This run uses the ASAP7 PDK with modified .lib files. The gates' delay, capacitance and power values were changed, so the results differ from those of the original ASAP7. The other PDK files (.lef, .gds, wire RC) are unchanged.

### config.mk
export PLATFORM = asap7
export DESIGN_NAME = branch_predictor
export DESIGN_NICKNAME = d
export VERILOG_FILES = /design/src/rtl/branch_predictor_pkg.sv /design/src/rtl/branch_predictor_sat_counter.sv /design/src/rtl/branch_predictor.sv
export SDC_FILE = /design/constraint.sdc
export NUM_CORES = 2
export LEC_CHECK = 0
export BC_NLDM_LIB_FILES = /design/modified/asap7sc7p5t_AO_RVT_FF_nldm_211120.lib /design/modified/asap7sc7p5t_INVBUF_RVT_FF_nldm_220122.lib /design/modified/asap7sc7p5t_OA_RVT_FF_nldm_211120.lib /design/modified/asap7sc7p5t_SIMPLE_RVT_FF_nldm_211120.lib /design/modified/asap7sc7p5t_SEQ_RVT_FF_nldm_220123.lib
export BUFFER_PORTS_ARGS = -buffer_cell BUFx2_ASAP7_75t_R
export CELL_PAD_IN_SITES_DETAIL_PLACEMENT = 0
export CELL_PAD_IN_SITES_GLOBAL_PLACEMENT = 1
export CORE_MARGIN = 1
export CORE_UTILIZATION = 51
export CORNER = BC
export CTS_CLUSTER_SIZE = 10
export DETAILED_ROUTE_END_ITERATION = 8
export GPL_ROUTABILITY_DRIVEN = 1
export PLACE_DENSITY_LB_ADDON = 0.25
export REMOVE_ABC_BUFFERS = 1
export SYNTH_ARGS = -nofsm -noshare
export SYNTH_HDL_FRONTEND = slang
export SYNTH_SLANG_ARGS = --single-unit
### constraint.sdc
# times in ps, capacitances in fF
create_clock -name cpu_clk -period 520 [get_ports cpu_clk]
set_input_delay 26 -clock cpu_clk [delete_from_list [all_inputs] [get_ports cpu_clk]]
set_output_delay 26 -clock cpu_clk [all_outputs]
set_load 1 [all_outputs]
### src/rtl/branch_predictor_pkg.sv
// Shared definitions for the branch target buffer: control-flow type codes,
// field widths and the index-width helper.
// Latency: n/a (constants only). Backpressure: n/a.
package bp_pkg;

  // Control-flow type encoding carried on upd_type and stored per entry.
  localparam logic [1:0] BR_COND = 2'd0;
  localparam logic [1:0] BR_JAL  = 2'd1;
  localparam logic [1:0] BR_JALR = 2'd2;
  localparam logic [1:0] BR_NONE = 2'd3;

  // Width of the stored type field.
  localparam int TYPE_W = 2;

  // Number of index bits needed to address a table of the given depth.
  function automatic int calc_idx_w(input int entries);
    int w;
    w = 0;
    for (int i = 0; i < 32; i++) begin
      if ((1 << w) < entries) w = w + 1;
    end
    return w;
  endfunction

  // Width of one table entry payload: valid + tag + target + type.
  function automatic int entry_w(input int tag_w, input int addr_w);
    return 1 + tag_w + addr_w + TYPE_W;
  endfunction

endpackage

### src/rtl/branch_predictor_sat_counter.sv
// Saturating up/down counter for one table entry's branch direction.
// Latency: 1 cycle (new value visible after the rising edge). Backpressure: none.
// Ports: clk/rst_n, inc/dec step the count without wrapping, load forces
// load_val (load has priority over inc, inc over dec); value is the state.
module sat_counter #(
  parameter int               CNT_W   = 2,
  parameter logic [CNT_W-1:0] RST_VAL = '0
) (
  input  logic             clk,
  input  logic             rst_n,
  input  logic             inc,
  input  logic             dec,
  input  logic             load,
  input  logic [CNT_W-1:0] load_val,
  output logic [CNT_W-1:0] value
);

  localparam logic [CNT_W-1:0] MAX_VAL = '1;
  localparam logic [CNT_W-1:0] MIN_VAL = '0;

  always_ff @(posedge clk or negedge rst_n) begin
    if (!rst_n) begin
      value <= RST_VAL;
    end else if (load) begin
      value <= load_val;
    end else if (inc && (value != MAX_VAL)) begin
      value <= value + CNT_W'(1);
    end else if (dec && (value != MIN_VAL)) begin
      value <= value - CNT_W'(1);
    end
  end

endmodule

### src/rtl/branch_predictor.sv
// Branch target buffer with per-entry saturating direction counters; IF gets
// a predicted next PC, EX trains the table with resolved control flow.
// Latency: lookup is combinational (0 cycles), updates land on the next edge.
// Backpressure: none; every accepted update is absorbed in the cycle it arrives.
// Ports: cpu_clk/cpu_rst (async active-low); pred_pc -> pred_taken/pred_npc;
// upd_* training interface from EX; bp_flush invalidates all entries;
// stat_branches/stat_mispred counters exist only when BP_STATS_EN is defined,
// otherwise they read as 0 (port list unchanged).
module branch_predictor
  import bp_pkg::*;
#(
  parameter int ENTRIES = 64,
  parameter int TAG_W   = 8,
  parameter int CNT_W   = 2,
  parameter int ADDR_W  = 32
) (
  input  logic              cpu_clk,
  input  logic              cpu_rst,
  input  logic [ADDR_W-1:0] pred_pc,
  output logic              pred_taken,
  output logic [ADDR_W-1:0] pred_npc,
  input  logic              upd_valid,
  input  logic [ADDR_W-1:0] upd_pc,
  input  logic [1:0]        upd_type,
  input  logic              upd_taken,
  input  logic [ADDR_W-1:0] upd_target,
  input  logic              upd_mispredict,
  input  logic              bp_flush,
  output logic [31:0]       stat_branches,
  output logic [31:0]       stat_mispred
);

  localparam int IDX_W = calc_idx_w(ENTRIES);

  localparam logic [CNT_W-1:0] CNT_MAX = '1;
  // Weakly taken is the MSB alone; weakly not-taken is one below it.
  localparam logic [CNT_W-1:0] CNT_WT  = CNT_W'(1) << (CNT_W - 1);
  localparam logic [CNT_W-1:0] CNT_WNT = CNT_WT - CNT_W'(1);

  // Table state. Only valid bits and counters are reset; tag/target/type are
  // qualified by valid so their power-up contents never matter.
  logic [ENTRIES-1:0] valid_q;
  logic [TAG_W-1:0]   tag_q    [ENTRIES];
  logic [ADDR_W-1:0]  target_q [ENTRIES];
  logic [TYPE_W-1:0]  type_q   [ENTRIES];
  logic [CNT_W-1:0]   cnt      [ENTRIES];

  // ---------------- Lookup ----------------
  logic [IDX_W-1:0] lk_idx;
  logic [TAG_W-1:0] lk_tag;
  logic             lk_hit;

  assign lk_idx = pred_pc[IDX_W+1:2];
  assign lk_tag = pred_pc[IDX_W+TAG_W+1:IDX_W+2];
  assign lk_hit = valid_q[lk_idx] && (tag_q[lk_idx] == lk_tag);

  // Jumps always redirect on a hit; conditionals follow the counter MSB.
  assign pred_taken = lk_hit && ((type_q[lk_idx] != BR_COND) || cnt[lk_idx][CNT_W-1]);
  assign pred_npc   = pred_taken ? target_q[lk_idx] : pred_pc + ADDR_W'(4);

  // ---------------- Update ----------------
  logic [IDX_W-1:0] u_idx;
  logic [TAG_W-1:0] u_tag;
  logic             u_hit;
  logic             u_jump;
  logic             upd_accept;
  logic             u_write;
  logic             cnt_load;
  logic             cnt_inc;
  logic             cnt_dec;
  logic [CNT_W-1:0] cnt_load_val;

  assign u_idx  = upd_pc[IDX_W+1:2];
  assign u_tag  = upd_pc[IDX_W+TAG_W+1:IDX_W+2];
  assign u_hit  = valid_q[u_idx] && (tag_q[u_idx] == u_tag);
  assign u_jump = (upd_type == BR_JAL) || (upd_type == BR_JALR);

  // A flush in the same cycle swallows the update entirely.
  assign upd_accept = upd_valid && (upd_type != BR_NONE) && !bp_flush;

  // Taken outcomes rewrite the entry on a hit and allocate it on a miss;
  // rewriting the tag on a hit is harmless since it already matches.
  assign u_write = upd_accept && upd_taken;

  assign cnt_load     = (upd_accept && u_hit && u_jump) || (u_write && !u_hit);
  assign cnt_load_val = u_jump ? CNT_MAX : CNT_WT;
  assign cnt_inc      = upd_accept && u_hit && !u_jump && upd_taken;
  assign cnt_dec      = upd_accept && u_hit && !u_jump && !upd_taken;

  always_ff @(posedge cpu_clk or negedge cpu_rst) begin
    if (!cpu_rst) begin
      valid_q <= '0;
    end else if (bp_flush) begin
      valid_q <= '0;
    end else if (u_write) begin
      valid_q[u_idx] <= 1'b1;
    end
  end

  always_ff @(posedge cpu_clk) begin
    if (u_write) begin
      tag_q[u_idx]    <= u_tag;
      target_q[u_idx] <= upd_target;
      type_q[u_idx]   <= upd_type;
    end
  end

  // Counters survive a flush; only reset returns them to weakly not-taken.
  for (genvar i = 0; i < ENTRIES; i++) begin : g_cnt
    logic sel;
    assign sel = (u_idx == IDX_W'(i));

    sat_counter #(
      .CNT_W   (CNT_W),
      .RST_VAL (CNT_WNT)
    ) u_cnt (
      .clk      (cpu_clk),
      .rst_n    (cpu_rst),
      .inc      (cnt_inc && sel),
      .dec      (cnt_dec && sel),
      .load     (cnt_load && sel),
      .load_val (cnt_load_val),
      .value    (cnt[i])
    );
  end

  // ---------------- Statistics ----------------
`ifdef BP_STATS_EN
  logic [31:0] branches_q;
  logic [31:0] mispred_q;

  always_ff @(posedge cpu_clk or negedge cpu_rst) begin
    if (!cpu_rst) begin
      branches_q <= '0;
      mispred_q  <= '0;
    end else if (upd_accept) begin
      branches_q <= branches_q + 32'd1;
      if (upd_mispredict) begin
        mispred_q <= mispred_q + 32'd1;
      end
    end
  end

  assign stat_branches = branches_q;
  assign stat_mispred  = mispred_q;

  // PC bits outside the index/tag window carry no information for the table.
  logic unused_upd_bits;
  assign unused_upd_bits = ^{upd_pc};
`else
  assign stat_branches = '0;
  assign stat_mispred  = '0;

  // Mispredict flag only feeds the statistics; outer PC bits are not stored.
  logic unused_upd_bits;
  assign unused_upd_bits = ^{upd_pc, upd_mispredict};
`endif

endmodule

### asap7_excerpts/config.mk
# Some lines of asap7/config.mk
# A value set with ?= is a default, which the design's own settings replace.
export DONT_USE_CELLS          = *x1p*_ASAP7* *xp*_ASAP7*
export DONT_USE_CELLS          += SDF* ICG*
export IO_PLACER_H             ?= M4
export IO_PLACER_V             ?= M5
export MIN_ROUTING_LAYER       ?= M2
export MIN_CLK_ROUTING_LAYER   ?= M4
export MAX_ROUTING_LAYER       ?= M7
### asap7_excerpts/tech.lef
# Some lines of asap7/lef/asap7_tech_1x_201209.lef
LAYER M1
  TYPE ROUTING ;
  DIRECTION VERTICAL ;
  PITCH 0.036 ;
  WIDTH 0.018 ;
END M1
LAYER M2
  TYPE ROUTING ;
  DIRECTION HORIZONTAL ;
  WIDTH 0.018 ;
  PITCH 0.045 0.036 ;
END M2
LAYER M3
  TYPE ROUTING ;
  DIRECTION VERTICAL ;
  PITCH 0.036 ;
  WIDTH 0.018 ;
END M3
LAYER M4
  TYPE ROUTING ;
  DIRECTION HORIZONTAL ;
  PITCH 0.048 ;
  WIDTH 0.024 ;
END M4
LAYER M5
  TYPE ROUTING ;
  DIRECTION VERTICAL ;
  PITCH 0.048 ;
  WIDTH 0.024 ;
END M5
LAYER M6
  TYPE ROUTING ;
  DIRECTION HORIZONTAL ;
  PITCH 0.064 ;
  WIDTH 0.032 ;
END M6
LAYER M7
  TYPE ROUTING ;
  DIRECTION VERTICAL ;
  PITCH 0.064 ;
  WIDTH 0.032 ;
  TYPE ROUTING ;
  DIRECTION VERTICAL ;
END M7
# Some lines of asap7/lef/asap7sc7p5t_28_R_1x_220121a.lef
SITE asap7sc7p5t
  CLASS CORE ;
  SIZE 0.054 BY 0.270 ;
END asap7sc7p5t
### asap7_excerpts/setRC.tcl
# Some lines of asap7/setRC.tcl
# Resistance in kohm and capacitance in fF, per um of wire. Final timing uses extracted values instead.
set_layer_rc -layer M2 -resistance 4.62311E-02 -capacitance 1.84542E-01
set_layer_rc -layer M3 -resistance 3.63251E-02 -capacitance 1.53955E-01
set_layer_rc -layer M4 -resistance 2.03083E-02 -capacitance 1.89434E-01
set_layer_rc -layer M5 -resistance 1.93005E-02 -capacitance 1.71593E-01
set_layer_rc -layer M6 -resistance 1.18619E-02 -capacitance 1.76146E-01
set_layer_rc -layer M7 -resistance 1.25311E-02 -capacitance 1.47030E-01
set_wire_rc -signal -resistance 3.23151E-02 -capacitance 1.73323E-01
set_wire_rc -clock -resistance 5.13971E-02 -capacitance 1.44549E-01
### asap7_excerpts/modified/cells.lib
/* Modified .lib (not the original ASAP7 values) */
/* Excerpt of the modified library that the flow read. It holds, for a selection of cell families,
   the type with the most instances after synthesis. It also covers part of the worst setup path
   after layout. Some of that path's arcs have their delay table, with only the index points near
   the path's slews and loads. Of an arc's conditions, only those that set its delay on the path are
   kept. Further tables are examples, with their first few index points only. All files have the
   units and conditions of the first. Other cells, attributes and tables are omitted. */
/* /design/modified/asap7sc7p5t_AO_RVT_FF_nldm_211120.lib (modified) */
library (asap7sc7p5t_AO_RVT_FF_nldm_211120) {
  delay_model : table_lookup;
  capacitive_load_unit (1,ff);
  leakage_power_unit : "1pW";
  time_unit : "1ps";
  voltage_unit : "1V";
  input_threshold_pct_fall : 50;
  input_threshold_pct_rise : 50;
  nom_voltage : 0.77;
  output_threshold_pct_fall : 50;
  output_threshold_pct_rise : 50;
  slew_lower_threshold_pct_fall : 10;
  slew_lower_threshold_pct_rise : 10;
  slew_upper_threshold_pct_fall : 90;
  slew_upper_threshold_pct_rise : 90;
  lu_table_template (delay_template_7x7_x1) {
    variable_1 : input_net_transition;
    variable_2 : total_output_net_capacitance;
  }
  power_lut_template (power_template_7x7_x1) {
    variable_1 : input_transition_time;
    variable_2 : total_output_net_capacitance;
  }
  cell (AO21x1_ASAP7_75t_R) {
    area : 0.08748;
    leakage_power () {
      value : 90.2166;
    }
    pin (Y) {
      direction : output;
      function : "(A1 * A2) + (B)";
      max_capacitance : 46.08;
      timing () {
        related_pin : "A2";
        timing_sense : positive_unate;
        timing_type : combinational;
        cell_fall (delay_template_7x7_x1) {
          index_1 ("10, 20, 40");
          index_2 ("0.72, 1.44, 2.88");
          values ( \
            "12.3627, 14.1574, 17.28", \
            "14.5174, 16.3373, 19.4866", \
            "17.5713, 19.4434, 22.6245" \
          );
        }
      }
      internal_power () {
        related_pin : "B";
        when : "(!A1 * !A2)";
        rise_power (power_template_7x7_x1) {
          index_1 ("5, 10, 20");
          index_2 ("0.72, 1.44, 2.88");
          values ( \
            "0.102142, 0.106947, 0.111114", \
            "0.0972372, 0.101191, 0.105504", \
            "0.0943656, 0.0979498, 0.102505" \
          );
        }
      }
    }
    pin (A1) {
      direction : input;
      capacitance : 0.700609;
    }
    pin (A2) {
      direction : input;
      capacitance : 0.716615;
    }
    pin (B) {
      direction : input;
      capacitance : 0.716943;
    }
  }
}
/* /design/modified/asap7sc7p5t_INVBUF_RVT_FF_nldm_220122.lib (modified) */
library (asap7sc7p5t_INVBUF_RVT_FF_nldm_211120) {
  lu_table_template (delay_template_7x7_x1) {
    variable_1 : input_net_transition;
    variable_2 : total_output_net_capacitance;
  }
  cell (BUFx2_ASAP7_75t_R) {
    area : 0.0729;
    leakage_power () {
      value : 177.436;
    }
    pin (Y) {
      direction : output;
      function : "A";
      max_capacitance : 92.16;
    }
    pin (A) {
      direction : input;
      capacitance : 0.54819;
    }
  }
  cell (BUFx3_ASAP7_75t_R) {
    area : 0.08748;
    pin (Y) {
      direction : output;
      function : "A";
      max_capacitance : 92.16;
      timing () {
        related_pin : "A";
        timing_sense : positive_unate;
        timing_type : combinational;
        cell_fall (delay_template_7x7_x1) {
          index_1 ("10, 20, 40");
          index_2 ("11.52, 23.04, 46.08");
          values ( \
            "18.5571, 25.9199, 40.4229", \
            "21.0668, 28.4237, 42.9114", \
            "25.0579, 32.4497, 46.945" \
          );
        }
      }
    }
    pin (A) {
      direction : input;
      capacitance : 0.658837;
    }
  }
  cell (INVx11_ASAP7_75t_R) {
    area : 0.18954;
    pin (Y) {
      direction : output;
      function : "!A";
      max_capacitance : 368.64;
      timing () {
        related_pin : "A";
        timing_sense : negative_unate;
        timing_type : combinational;
        cell_rise (delay_template_7x7_x1) {
          index_1 ("5, 10, 20");
          index_2 ("5.76, 11.52");
          values ( \
            "5.08575, 6.6661", \
            "6.35074, 8.24101", \
            "8.11422, 10.6089" \
          );
        }
      }
    }
    pin (A) {
      direction : input;
      capacitance : 7.52629;
    }
  }
  cell (INVx1_ASAP7_75t_R) {
    area : 0.04374;
    leakage_power () {
      value : 46.6412;
    }
    pin (Y) {
      direction : output;
      function : "!A";
      max_capacitance : 46.08;
    }
    pin (A) {
      direction : input;
      capacitance : 0.731576;
    }
  }
}
/* /design/modified/asap7sc7p5t_OA_RVT_FF_nldm_211120.lib (modified) */
library (asap7sc7p5t_OA_RVT_FF_nldm_211120) {
  lu_table_template (delay_template_7x7_x1) {
    variable_1 : input_net_transition;
    variable_2 : total_output_net_capacitance;
  }
  cell (OA211x2_ASAP7_75t_R) {
    area : 0.11664;
    leakage_power () {
      value : 119.758;
    }
    pin (Y) {
      direction : output;
      function : "(A1 * B * C) + (A2 * B * C)";
      max_capacitance : 92.16;
      timing () {
        related_pin : "A2";
        timing_sense : positive_unate;
        timing_type : combinational;
        cell_fall (delay_template_7x7_x1) {
          index_1 ("10, 20");
          index_2 ("1.44, 2.88");
          values ( \
            "31.5671, 35.3004", \
            "35.6664, 39.4002" \
          );
        }
      }
    }
    pin (A1) {
      direction : input;
      capacitance : 0.476226;
    }
    pin (A2) {
      direction : input;
      capacitance : 0.501969;
    }
    pin (B) {
      direction : input;
      capacitance : 0.384575;
    }
    pin (C) {
      direction : input;
      capacitance : 0.39359;
    }
  }
  cell (OA222x2_ASAP7_75t_R) {
    area : 0.17496;
    pin (Y) {
      direction : output;
      function : "(A1 * B1 * C1) + (A1 * B1 * C2) + (A1 * B2 * C1) + (A1 * B2 * C2) + (A2 * B1 * C1) + (A2 * B1 * C2) + (A2 * B2 * C1) + (A2 * B2 * C2)";
      max_capacitance : 92.16;
      timing () {
        related_pin : "C1";
        timing_sense : positive_unate;
        timing_type : combinational;
        when : "(A1 * A2 * B1 * B2 * !C2)";
        cell_fall (delay_template_7x7_x1) {
          index_1 ("160, 320");
          index_2 ("1.44, 2.88, 5.76");
          values ( \
            "73.8995, 78.1848, 84.5403", \
            "98.1274, 102.96, 110.11" \
          );
        }
      }
    }
    pin (A1) {
      direction : input;
      capacitance : 0.574506;
    }
    pin (A2) {
      direction : input;
      capacitance : 0.536238;
    }
    pin (B1) {
      direction : input;
      capacitance : 0.535153;
    }
    pin (B2) {
      direction : input;
      capacitance : 0.49507;
    }
    pin (C1) {
      direction : input;
      capacitance : 0.538241;
    }
    pin (C2) {
      direction : input;
      capacitance : 0.508859;
    }
  }
}
/* /design/modified/asap7sc7p5t_SIMPLE_RVT_FF_nldm_211120.lib (modified) */
library (asap7sc7p5t_SIMPLE_RVT_FF_nldm_250407) {
  lu_table_template (delay_template_7x7) {
    variable_1 : input_net_transition;
    variable_2 : total_output_net_capacitance;
  }
  power_lut_template (power_template_7x7) {
    variable_1 : input_transition_time;
    variable_2 : total_output_net_capacitance;
  }
  cell (AND3x1_ASAP7_75t_R) {
    area : 0.08748;
    cell_leakage_power : 132.189;
    leakage_power () {
      value : 132.189;
    }
    pin (Y) {
      direction : output;
      function : "(A * B * C)";
      max_capacitance : 46.08;
      timing () {
        related_pin : "A";
        timing_sense : positive_unate;
        timing_type : combinational;
        cell_rise (delay_template_7x7) {
          index_1 ("5, 10");
          index_2 ("0.72, 1.44");
          values ( \
            "17.3172, 20.1316", \
            "18.6977, 21.4965" \
          );
        }
      }
    }
    pin (A) {
      direction : input;
      capacitance : 0.516124;
    }
    pin (B) {
      direction : input;
      capacitance : 0.483833;
    }
    pin (C) {
      direction : input;
      capacitance : 0.509879;
    }
  }
  cell (NAND2x1_ASAP7_75t_R) {
    area : 0.08748;
    cell_leakage_power : 90.5483;
    leakage_power () {
      value : 90.5483;
    }
    pin (Y) {
      direction : output;
      function : "(!A) + (!B)";
      max_capacitance : 46.08;
    }
    pin (A) {
      direction : input;
      capacitance : 1.24083;
    }
    pin (B) {
      direction : input;
      capacitance : 1.24263;
    }
  }
  cell (NAND2x2_ASAP7_75t_R) {
    area : 0.1458;
    pin (Y) {
      direction : output;
      function : "(!A) + (!B)";
      max_capacitance : 92.16;
      timing () {
        related_pin : "A";
        timing_sense : negative_unate;
        timing_type : combinational;
        cell_fall (delay_template_7x7) {
          index_1 ("5, 10, 20");
          index_2 ("5.76, 11.52");
          values ( \
            "11.0213, 17.4028", \
            "12.1646, 18.5771", \
            "14.0833, 20.742" \
          );
        }
      }
    }
    pin (A) {
      direction : input;
      capacitance : 2.41395;
    }
    pin (B) {
      direction : input;
      capacitance : 2.55502;
    }
  }
  cell (NOR2x1_ASAP7_75t_R) {
    area : 0.08748;
    cell_leakage_power : 53.2126;
    leakage_power () {
      value : 53.2126;
    }
    pin (Y) {
      direction : output;
      function : "(!A * !B)";
      max_capacitance : 46.08;
      timing () {
        related_pin : "A";
        timing_sense : negative_unate;
        timing_type : combinational;
        cell_rise (delay_template_7x7) {
          index_1 ("20, 40");
          index_2 ("1.44, 2.88, 5.76");
          values ( \
            "10.3521, 13.942, 20.3768", \
            "12.654, 16.9489, 24.2752" \
          );
        }
      }
      internal_power () {
        related_pin : "B";
        rise_power (power_template_7x7) {
          index_1 ("5, 10, 20");
          index_2 ("0.72, 1.44, 2.88");
          values ( \
            "0.437083, 0.447184, 0.455308", \
            "0.425852, 0.434229, 0.445268", \
            "0.423868, 0.428118, 0.435158" \
          );
        }
      }
    }
    pin (A) {
      direction : input;
      capacitance : 1.05676;
    }
    pin (B) {
      direction : input;
      capacitance : 1.07106;
    }
  }
  cell (OR3x1_ASAP7_75t_R) {
    area : 0.08748;
    cell_leakage_power : 87.368;
    leakage_power () {
      value : 87.368;
    }
    pin (Y) {
      direction : output;
      function : "(A) + (B) + (C)";
      max_capacitance : 46.08;
      timing () {
        related_pin : "A";
        timing_sense : positive_unate;
        timing_type : combinational;
        cell_rise (delay_template_7x7) {
          index_1 ("5, 10");
          index_2 ("0.72, 1.44");
          values ( \
            "11.4834, 13.876", \
            "13.101, 15.4967" \
          );
        }
      }
    }
    pin (A) {
      direction : input;
      capacitance : 0.647158;
    }
    pin (B) {
      direction : input;
      capacitance : 0.607055;
    }
    pin (C) {
      direction : input;
      capacitance : 0.639805;
    }
  }
  cell (TIEHIx1_ASAP7_75t_R) {
    area : 0.04374;
    cell_leakage_power : 1.53078;
    leakage_power () {
      value : 1.53078;
    }
    pin (H) {
      direction : output;
      function : "1";
    }
  }
  cell (XOR2x2_ASAP7_75t_R) {
    area : 0.16038;
    cell_leakage_power : 257.084;
    leakage_power () {
      value : 257.084;
    }
    pin (Y) {
      direction : output;
      function : "(A * !B) + (!A * B)";
      max_capacitance : 92.16;
      timing () {
        related_pin : "A";
        timing_sense : non_unate;
        timing_type : combinational;
        cell_rise (delay_template_7x7) {
          index_1 ("5, 10, 20");
          index_2 ("1.44, 2.88, 5.76");
          values ( \
            "30.2775, 33.666, 39.4344", \
            "32.2007, 35.5947, 41.3619", \
            "35.5456, 38.9424, 44.7132" \
          );
        }
      }
    }
    pin (A) {
      direction : input;
      capacitance : 0.946035;
    }
    pin (B) {
      direction : input;
      capacitance : 1.02765;
    }
  }
}
/* /design/modified/asap7sc7p5t_SEQ_RVT_FF_nldm_220123.lib (modified) */
library (asap7sc7p5t_SEQ_RVT_FF_nldm_220123) {
  lu_table_template (delay_template_7x7) {
    variable_1 : input_net_transition;
    variable_2 : total_output_net_capacitance;
  }
  power_lut_template (passive_power_template_7x1) {
    variable_1 : input_transition_time;
  }
  cell (DFFHQNx1_ASAP7_75t_R) {
    area : 0.2916;
    leakage_power () {
      value : 242.624;
    }
    pin (QN) {
      direction : output;
      function : "IQN";
      max_capacitance : 46.08;
      timing () {
        related_pin : "CLK";
        timing_sense : non_unate;
        timing_type : rising_edge;
        cell_rise (delay_template_7x7) {
          index_1 ("5, 10, 20");
          index_2 ("0.72, 1.44, 2.88");
          values ( \
            "35.4426, 38.9405, 44.6595", \
            "37.0942, 40.5503, 46.2758", \
            "39.7863, 43.2863, 49.0042" \
          );
        }
      }
    }
    pin (CLK) {
      direction : input;
      capacitance : 0.428048;
      internal_power () {
        when : "(!D * !QN)";
        fall_power (passive_power_template_7x1) {
          index_1 ("5, 10, 20");
          values ( \
            "0.510957, 0.506832, 0.503161" \
          );
        }
      }
    }
    pin (D) {
      direction : input;
      capacitance : 0.509507;
    }
    ff (IQN,IQNN) {
      clocked_on : "CLK";
      next_state : "!D";
    }
  }
}
(results with the modified .lib)
* After elaboration in Yosys (flattened, before gate mapping)
Memory sizes are Yosys's and may differ from the RTL's.
Cells that the tools add are included.
** Storage, ports and cells
- Output and inout port bits :: 97
- Bits in writable memories :: 2688
- Memory bits (read-only) :: 0
- Input port bits :: 104
- Bits in latches :: 0
- Flip-flop bits (word level) :: 192
- Memories :: 3
- Word-level logic and storage cells :: 1013
** Memory list
- target_q :: depth 64, width 32, read ports 1, clocked after memory_dff 0, write ports 1, RTL line branch_predictor.sv:44 : logic [ADDR_W-1:0] target_q [ENTRIES];
- tag_q :: depth 64, width 8, read ports 2, clocked after memory_dff 0, write ports 1, RTL line branch_predictor.sv:43 : logic [TAG_W-1:0] tag_q [ENTRIES];
- type_q :: depth 64, width 2, read ports 1, clocked after memory_dff 0, write ports 1, RTL line branch_predictor.sv:45 : logic [TYPE_W-1:0] type_q [ENTRIES];
** Operators by class
- Bitwise gates (word level) :: 2
- Equality and inequality tests :: 132
- Muxes and demuxes :: 207
- Div/mod/pow operators :: 0
- Reductions and logical operators :: 471
- Shifts and indexed selects :: 0
- Add/subtract/negate cells :: 129
- Order comparisons :: 4
- Multipliers :: 0
** Operator list (number)
- $mux W2 :: 194
- $logic_and A1 B1 Y1 :: 333
- $eq A6 B6 Y1 const B :: 32
- $reduce_bool A3 Y1 :: 64
- $reduce_bool A2 Y1 :: 66
- $ne A2 B2 Y1 const B :: 65
- $add A2 B1 Y2 const B :: 64
- $mux W64 :: 2
- $sub A2 B1 Y2 const B :: 64
- $eq A6 B5 Y1 const B :: 16
- $or A64 B64 Y64 :: 1
- $eq A6 B4 Y1 const B :: 8
- $add A32 B3 Y32 const B :: 1
- $mux W32 :: 1
- $eq A6 B3 Y1 const B :: 4
- $eq A8 B8 Y1 :: 2
- $lt A6 B7 Y1 const B :: 2
- $bmux W1 S6 :: 2
- $bmux W2 S6 :: 1
- $eq A6 B2 Y1 const B :: 2
- $ge A7 B7 Y1 const B :: 1
- $not A6 Y7 :: 1
- $demux W1 S6 :: 1
- $eq A6 B1 Y1 const B :: 1
- other kinds (7) :: 17

* Logic depth before layout (Yosys ltp)
- Word-level depth :: 11
- Gate-level depth with buffers :: 20
- Mapped depth without buffers :: 12

* Hierarchy
A second synthesis with hierarchy kept.
** Unflattened totals
- Cells, all modules :: 17416
- Area, all modules :: 2137.341 sq um
** By module, submodules not included
- branch_predictor :: instances 1, area each 2002.971 sq um, cells each 16392
- sat_counter :: instances 64, area each 2.100 sq um, cells each 16

* Worst setup path before layout
No wires, ideal clock.
- Kind :: in2out
- From :: in pred_pc[3]
- To :: out pred_npc[29]
- Buffers on the path :: 3
- Stages on the path :: 15
- Data arrival time :: 371.5 ps
- Path slack :: 122.5 ps
- Required time :: 494.0 ps
- Path through :: BUFx3 BUFx4f BUFx6f AND4x2 AND5x2 AND4x1 AND2x2 AND3x1 AND4x1 AND3x1 AND2x2 AND3x1 XOR2x2 AND2x2 AO21x1
** On the way
- Longest elaborated chain between the ends :: 7
** RTL lines
- from (decl) :: RTL line branch_predictor.sv:19 : input logic [ADDR_W-1:0] pred_pc,
- branches (longest 6 deep; another with $mem_v2 Z64 W8)
- $mux W32 (*) :: RTL line branch_predictor.sv:59 : assign pred_npc = pred_taken ? target_q[lk_idx] : pred_pc + ADDR_W'(4);
- to (decl) :: RTL line branch_predictor.sv:21 : output logic [ADDR_W-1:0] pred_npc,
Every way passes the cells marked *. The select of a mux whose other input is x is not followed.

* Worst setup path after layout
- From :: in pred_pc[2]
- To :: out pred_npc[29]
The elaborated chain is that of the path after synthesis.

* The excerpt's cells in the synthesized netlist
** Cells by type
- AO21x1 :: number 3205, total area 280.373 sq um
- NOR2x1 :: number 2766, total area 241.970 sq um
- DFFHQNx1 :: number 2688, total area 783.821 sq um
- BUFx2 :: number 1680, total area 122.472 sq um
- INVx1 :: number 1235, total area 54.019 sq um
- OA211x2 :: number 1151, total area 134.253 sq um
- NAND2x1 :: number 1093, total area 95.616 sq um
- OR3x1 :: number 618, total area 54.063 sq um
- AND3x1 :: number 430, total area 37.616 sq um
- OA222x2 :: number 103, total area 18.021 sq um
- BUFx3 :: number 44, total area 3.849 sq um
- XOR2x2 :: number 23, total area 3.689 sq um
- NAND2x2 :: number 1, total area 0.146 sq um
- TIEHIx1 :: number 1, total area 0.044 sq um
- other types (35) :: number 1849, total area 261.653 sq um
- total :: number 16887, total area 2091.603 sq um

* Slew, load and delay along the final worst setup path
Loads are pin plus wire capacitance. Wire resistance can move a delay away from a plain table lookup.
** Launch
- Kind :: in2out
- Arrival at the input port :: 26.0 ps
** Arcs
- BUFx16f :: arc A -> Y, edge in and out fall -> fall, wire delay to the input 0.2 ps, slew at the input 0.7 ps, fanout 8, load 15.05 fF, cell delay 10.0 ps
- BUFx6f :: arc A -> Y, edge in and out fall -> fall, wire delay to the input 15.7 ps, slew at the input 49.7 ps, fanout 10, load 17.97 fF, cell delay 19.8 ps
- BUFx6f :: arc A -> Y, edge in and out fall -> fall, wire delay to the input 13.1 ps, slew at the input 44.0 ps, fanout 1, load 7.75 fF, cell delay 19.1 ps
- INVx11 :: arc A -> Y, edge in and out fall -> rise, wire delay to the input 1.1 ps, slew at the input 10.4 ps, fanout 5, load 4.84 fF, cell delay 5.9 ps
- BUFx6f :: arc A -> Y, edge in and out rise -> rise, wire delay to the input 1.0 ps, slew at the input 7.2 ps, fanout 5, load 10.81 fF, cell delay 11.4 ps
- NAND2x2 :: arc A -> Y, edge in and out rise -> fall, wire delay to the input 2.6 ps, slew at the input 15.1 ps, fanout 7, load 9.33 fF, cell delay 16.3 ps
- BUFx3 :: arc A -> Y, edge in and out fall -> fall, wire delay to the input 2.2 ps, slew at the input 32.7 ps, fanout 9, load 12.31 fF, cell delay 20.8 ps
- BUFx6f :: arc A -> Y, edge in and out fall -> fall, wire delay to the input 4.3 ps, slew at the input 25.5 ps, fanout 73, load 87.72 fF, cell delay 17.1 ps
- OA222x2 :: arc C1 -> Y, edge in and out fall -> fall, wire delay to the input 115.7 ps, slew at the input 360.3 ps, fanout 1, load 1.07 fF, cell delay 103.0 ps
- AO21x1 :: arc A2 -> Y, edge in and out fall -> fall, wire delay to the input 0.1 ps, slew at the input 22.2 ps, fanout 1, load 1.90 fF, cell delay 17.5 ps
- OA211x2 :: arc A2 -> Y, edge in and out fall -> fall, wire delay to the input 0.4 ps, slew at the input 11.8 ps, fanout 1, load 1.77 fF, cell delay 33.1 ps
- NOR2x1 :: arc A -> Y, edge in and out fall -> rise, wire delay to the input 0.3 ps, slew at the input 20.9 ps, fanout 1, load 2.44 fF, cell delay 12.7 ps
- OA21x2 :: arc A2 -> Y, edge in and out rise -> rise, wire delay to the input 0.7 ps, slew at the input 17.3 ps, fanout 1, load 2.58 fF, cell delay 27.3 ps
- AO21x1 :: arc A1 -> Y, edge in and out rise -> rise, wire delay to the input 0.8 ps, slew at the input 20.3 ps, fanout 1, load 0.68 fF, cell delay 12.1 ps
- BUFx3 :: arc A -> Y, edge in and out rise -> rise, wire delay to the input 0.0 ps, slew at the input 6.5 ps, fanout 1, load 1.42 fF, cell delay 9.7 ps
** End of the path
- Data arrival time :: 520.1 ps
- Required time :: 494.0 ps
- Path slack :: -26.1 ps

(results with the modified .lib)
==> flow_metrics.tcl <==
set metrics [dict create \
    worstPathCellList "BUFx16f, BUFx6f, BUFx6f, INVx11, BUFx6f, NAND2x2, BUFx3, BUFx6f, OA222x2, AO21x1, OA211x2, NOR2x1, OA21x2, AO21x1, BUFx3" \
    clkLatencyLatePin_ps 89 \
    grt.overflow.total 0 \
    cap_violations 0 \
    grt_pass1_vias 128674 \
    dp_hpwl_um 39000 \
    place_congestion 0.615 \
    arrival_ps 520 \
    finalCritPeriodShare_pct 105 \
    port_buffers 117 \
    h-tree-depth 5 \
    syn_area_um2 2090 \
    fp.dieW_um 66.0 \
    synth_xor_area_share_pct 0.315 \
    fin_cells 17519 \
    ant_nets 0 \
    critPathCaptureType "output port" \
    syn_to_final_growth_pct 7.36 \
    crit_slowest_cell "OA222x2" \
    dieArea_um2 4360 \
    grtUsagem3_pct 33.5 \
    vias_per_cell 9.02 \
    worst_pin_slew_ps 368 \
    netlist_instances 16887 \
    grt_max_degree 106 \
    ys_seq_area_share_pct 41.0 \
    rows 236 \
    grt_pass1_wl_um 88300 \
    ir_drop_v 0.00501 \
    post_dp_cell_area_um2 2070 \
    holdCritPathClass "primary input to flop" \
    drt_iter0_drc 4194 \
    period_minus_slack_ps 546 \
    nets 16863 \
    drt_pre_antenna_iters 6 \
    yosysUniqueCellTypes 49 \
    crit_family "compound AO/OA/AOI/OAI gates" \
    hold_violations 0 \
    worst_setup_path_start_kind "primary input" \
    finalMaxSlewViolations 32 \
    initial_core_util_pct 51.3 \
    grt.m4_usage_pct 5.58 \
    cts_buffers 325 \
    yosysWarningCount 1 \
    layout_setup_ws_ps -26.1 \
    max_stage_delay_ps 103 \
    dr_total_vias 157995 \
    drc 0 \
    die_h_um 66.0 \
    fin_hold_ws_ps 19.5 \
    io_pins 201 \
    diodes 0 \
    synth-simple-area-share_pct 23.7 \
    finalSetupViolations 8 \
    synth_area_per_cell_um2 0.124 \
    grt_usage_pct 16.9 \
    grt_setup_unrepaired "true" \
    finClkSkew_ps 14.0 \
    critical_path_class "primary input to output port" \
    busiest_layer "M2" \
    cts_tree "done" \
    synth-compound-area-share_pct 26.4 \
    wl_per_cell_um 3.69 \
    cts_root_buf "BUFx16f" \
    p_per_area_nw_per_um2 9140 \
    max_freq_ghz 1.83 \
    clkTransAtPathRegs_ps 7 \
    fillCellCount 21533 \
    core_um2 4080 \
    synth_comb_area_leader "compound AO/OA/AOI/OAI gates" \
    grt_util_m2_pct 40.8 \
    synth-async-reset-ratio_pct 6.67 \
    drive_above_1_share_pct 21.6 \
    dp.cells 16815 \
    layout_common_cells "3200 x AO21x1, 2765 x NOR2x1, 2687 x DFFHQNx1" \
    fin_area_um2 2250 \
    postSynthRegisterBits 2880 \
    synth_fa_ha_area_share_pct 0 \
    failed_checks "slew limit, setup timing" \
    p_leak_uw 2.13 \
    pre_cts_slack_ps -26.2 \
    path_max_fanout 73 \
    layout_commonest_cell "AO21x1" \
    status "finished, violations left" \
    slew_headroom_pct -14.9 \
    synth-main-ff-cell "DFFHQNx1" \
    path_buf_inv 8 \
    cts.sink_count 2880 \
    worstPathRequired_ps 494 \
    drt_wl_total_um 64700 \
    clockBufferDepth 4 \
    worst_path_most_repeated_cell "BUFx6f" \
]
==> kinds of logic after synthesis <==
| group | after synthesis |
|---|---|
| XOR/XNOR | 41 |
| buffers and inverters | 2970 |
| other | 2 |
| AO/OA/AOI/OAI | 5381 |
| AND/OR/NAND/NOR | 5613 |
| flip-flops | 2880 |
==> through the flow <==
step | utilization, % | TNS (ps) | total power (uW)
floorplan | - | -146235 | 9080
global placement | 50.7 | -272 | 9600
detailed placement | 50.7 | -253 | 9610
global route | 55.1 | -3.36 | 20900
CTS | 54.9 | -15.9 | 20500
finish | 55.1 | -89.0 | 20500
==> layout make-up <==
| cell class | instances | area, um2 | share of cell area (%) |
|---|---|---|---|
| clock buffers | 358 | 143 | 6.35 |
| clock inverters | 19 | 6.50 | 0.290 |
| inverters | 1238 | 54.6 | 2.43 |
| multi-input cells | 11035 | 1060 | 47.1 |
| flip-flops and latches | 2880 | 857 | 38.1 |
| well taps | 710 | 20.7 | 0.922 |
| tie cells | 256 | 11.2 | 0.499 |
| repair buffers | 1022 | 95.0 | 4.23 |
| repair inverters | 1 | 0.0875 | 0.00390 |
==> worst min-delay path, cell delays in order <==
cell,delay (ps)
BUFx2,8
BUFx2,9
BUFx2,9
BUFx2,20
BUFx2,26
AO21x1,13
==> state kept, by name (all words and copies together), names as in the netlist <==
register	cells
type_q	128
target_q	2048
tag_q	512
g_cnt.u_cnt.value	128
valid_q	64
==> path summary, 6_finish.rpt <==
kind	from	end	slack (ps)	cells after the start
max in group asynchronous	cpu_rst	g_cnt[13].u_cnt.value[0]$_DFFE_PN1P_	380	11
max	pred_pc[2]	pred_npc[29]	-26	15
min in group asynchronous	cpu_rst	valid_q[50]$_DFFE_PN0P_	28	9
min reg2reg	target_q[60][4]$_DFFE_PP_	target_q[60][4]$_DFFE_PP_	44	2
max reg2reg	tag_q[29][0]$_DFFE_PP_	g_cnt[49].u_cnt.value[0]$_DFFE_PN1P_	66	12
min	upd_target[11]	target_q[31][11]$_DFFE_PP_	20	6
==> synth_stat cells, types with 99 or more instances <==
library cell | instances | share of area [%]
AND2x2 | 371 | 1.6
AND3x1 | 430 | 1.8
AND4x1 | 109 | 0.53
AO21x1 | 3205 | 13
AO221x1 | 99 | 0.69
AOI21x1 | 113 | 0.63
BUFx2 | 1680 | 5.9
DFFASRHQNx1 | 192 | 3.5
DFFHQNx1 | 2688 | 37
INVx1 | 1235 | 2.6
NAND2x1 | 1093 | 4.6
NOR2x1 | 2766 | 12
OA211x2 | 1151 | 6.4
OA21x2 | 247 | 1.2
OA222x2 | 103 | 0.86
OAI21x1 | 131 | 0.73
OR2x2 | 128 | 0.54
OR3x1 | 618 | 2.6
==> power by group <==
part | internal [uW] | total, uW | switching (uW)
sequential | 6360 | 6820 | 460
clock | 7550 | 10900 | 3340
combinational | 1440 | 2800 | 1360
total | 15300 | 20500 | 5170
==> routing by layer <==
| metal | vias to the layer above | routed length [um] |
|---|---|---|
| M7 | - | 5 |
| M6 | 2 | 26 |
| M5 | 28 | 1750 |
| M4 | 1173 | 9160 |
| M3 | 12068 | 30000 |
| M2 | 88516 | 23700 |
| M1 | 56208 | - |
==> repair_timing <==
item | in CTS | in global routing
setup endpoints to repair | 29 | 33
endpoints found under the hold margin | 2235 | 0
pin swaps | 7 | 6
cloned | 0 | 2
setup buffers | 15 | 28
resized for setup | 20 | 37
hold buffers | 281 | 0
Power figures use the tool's default switching activity.
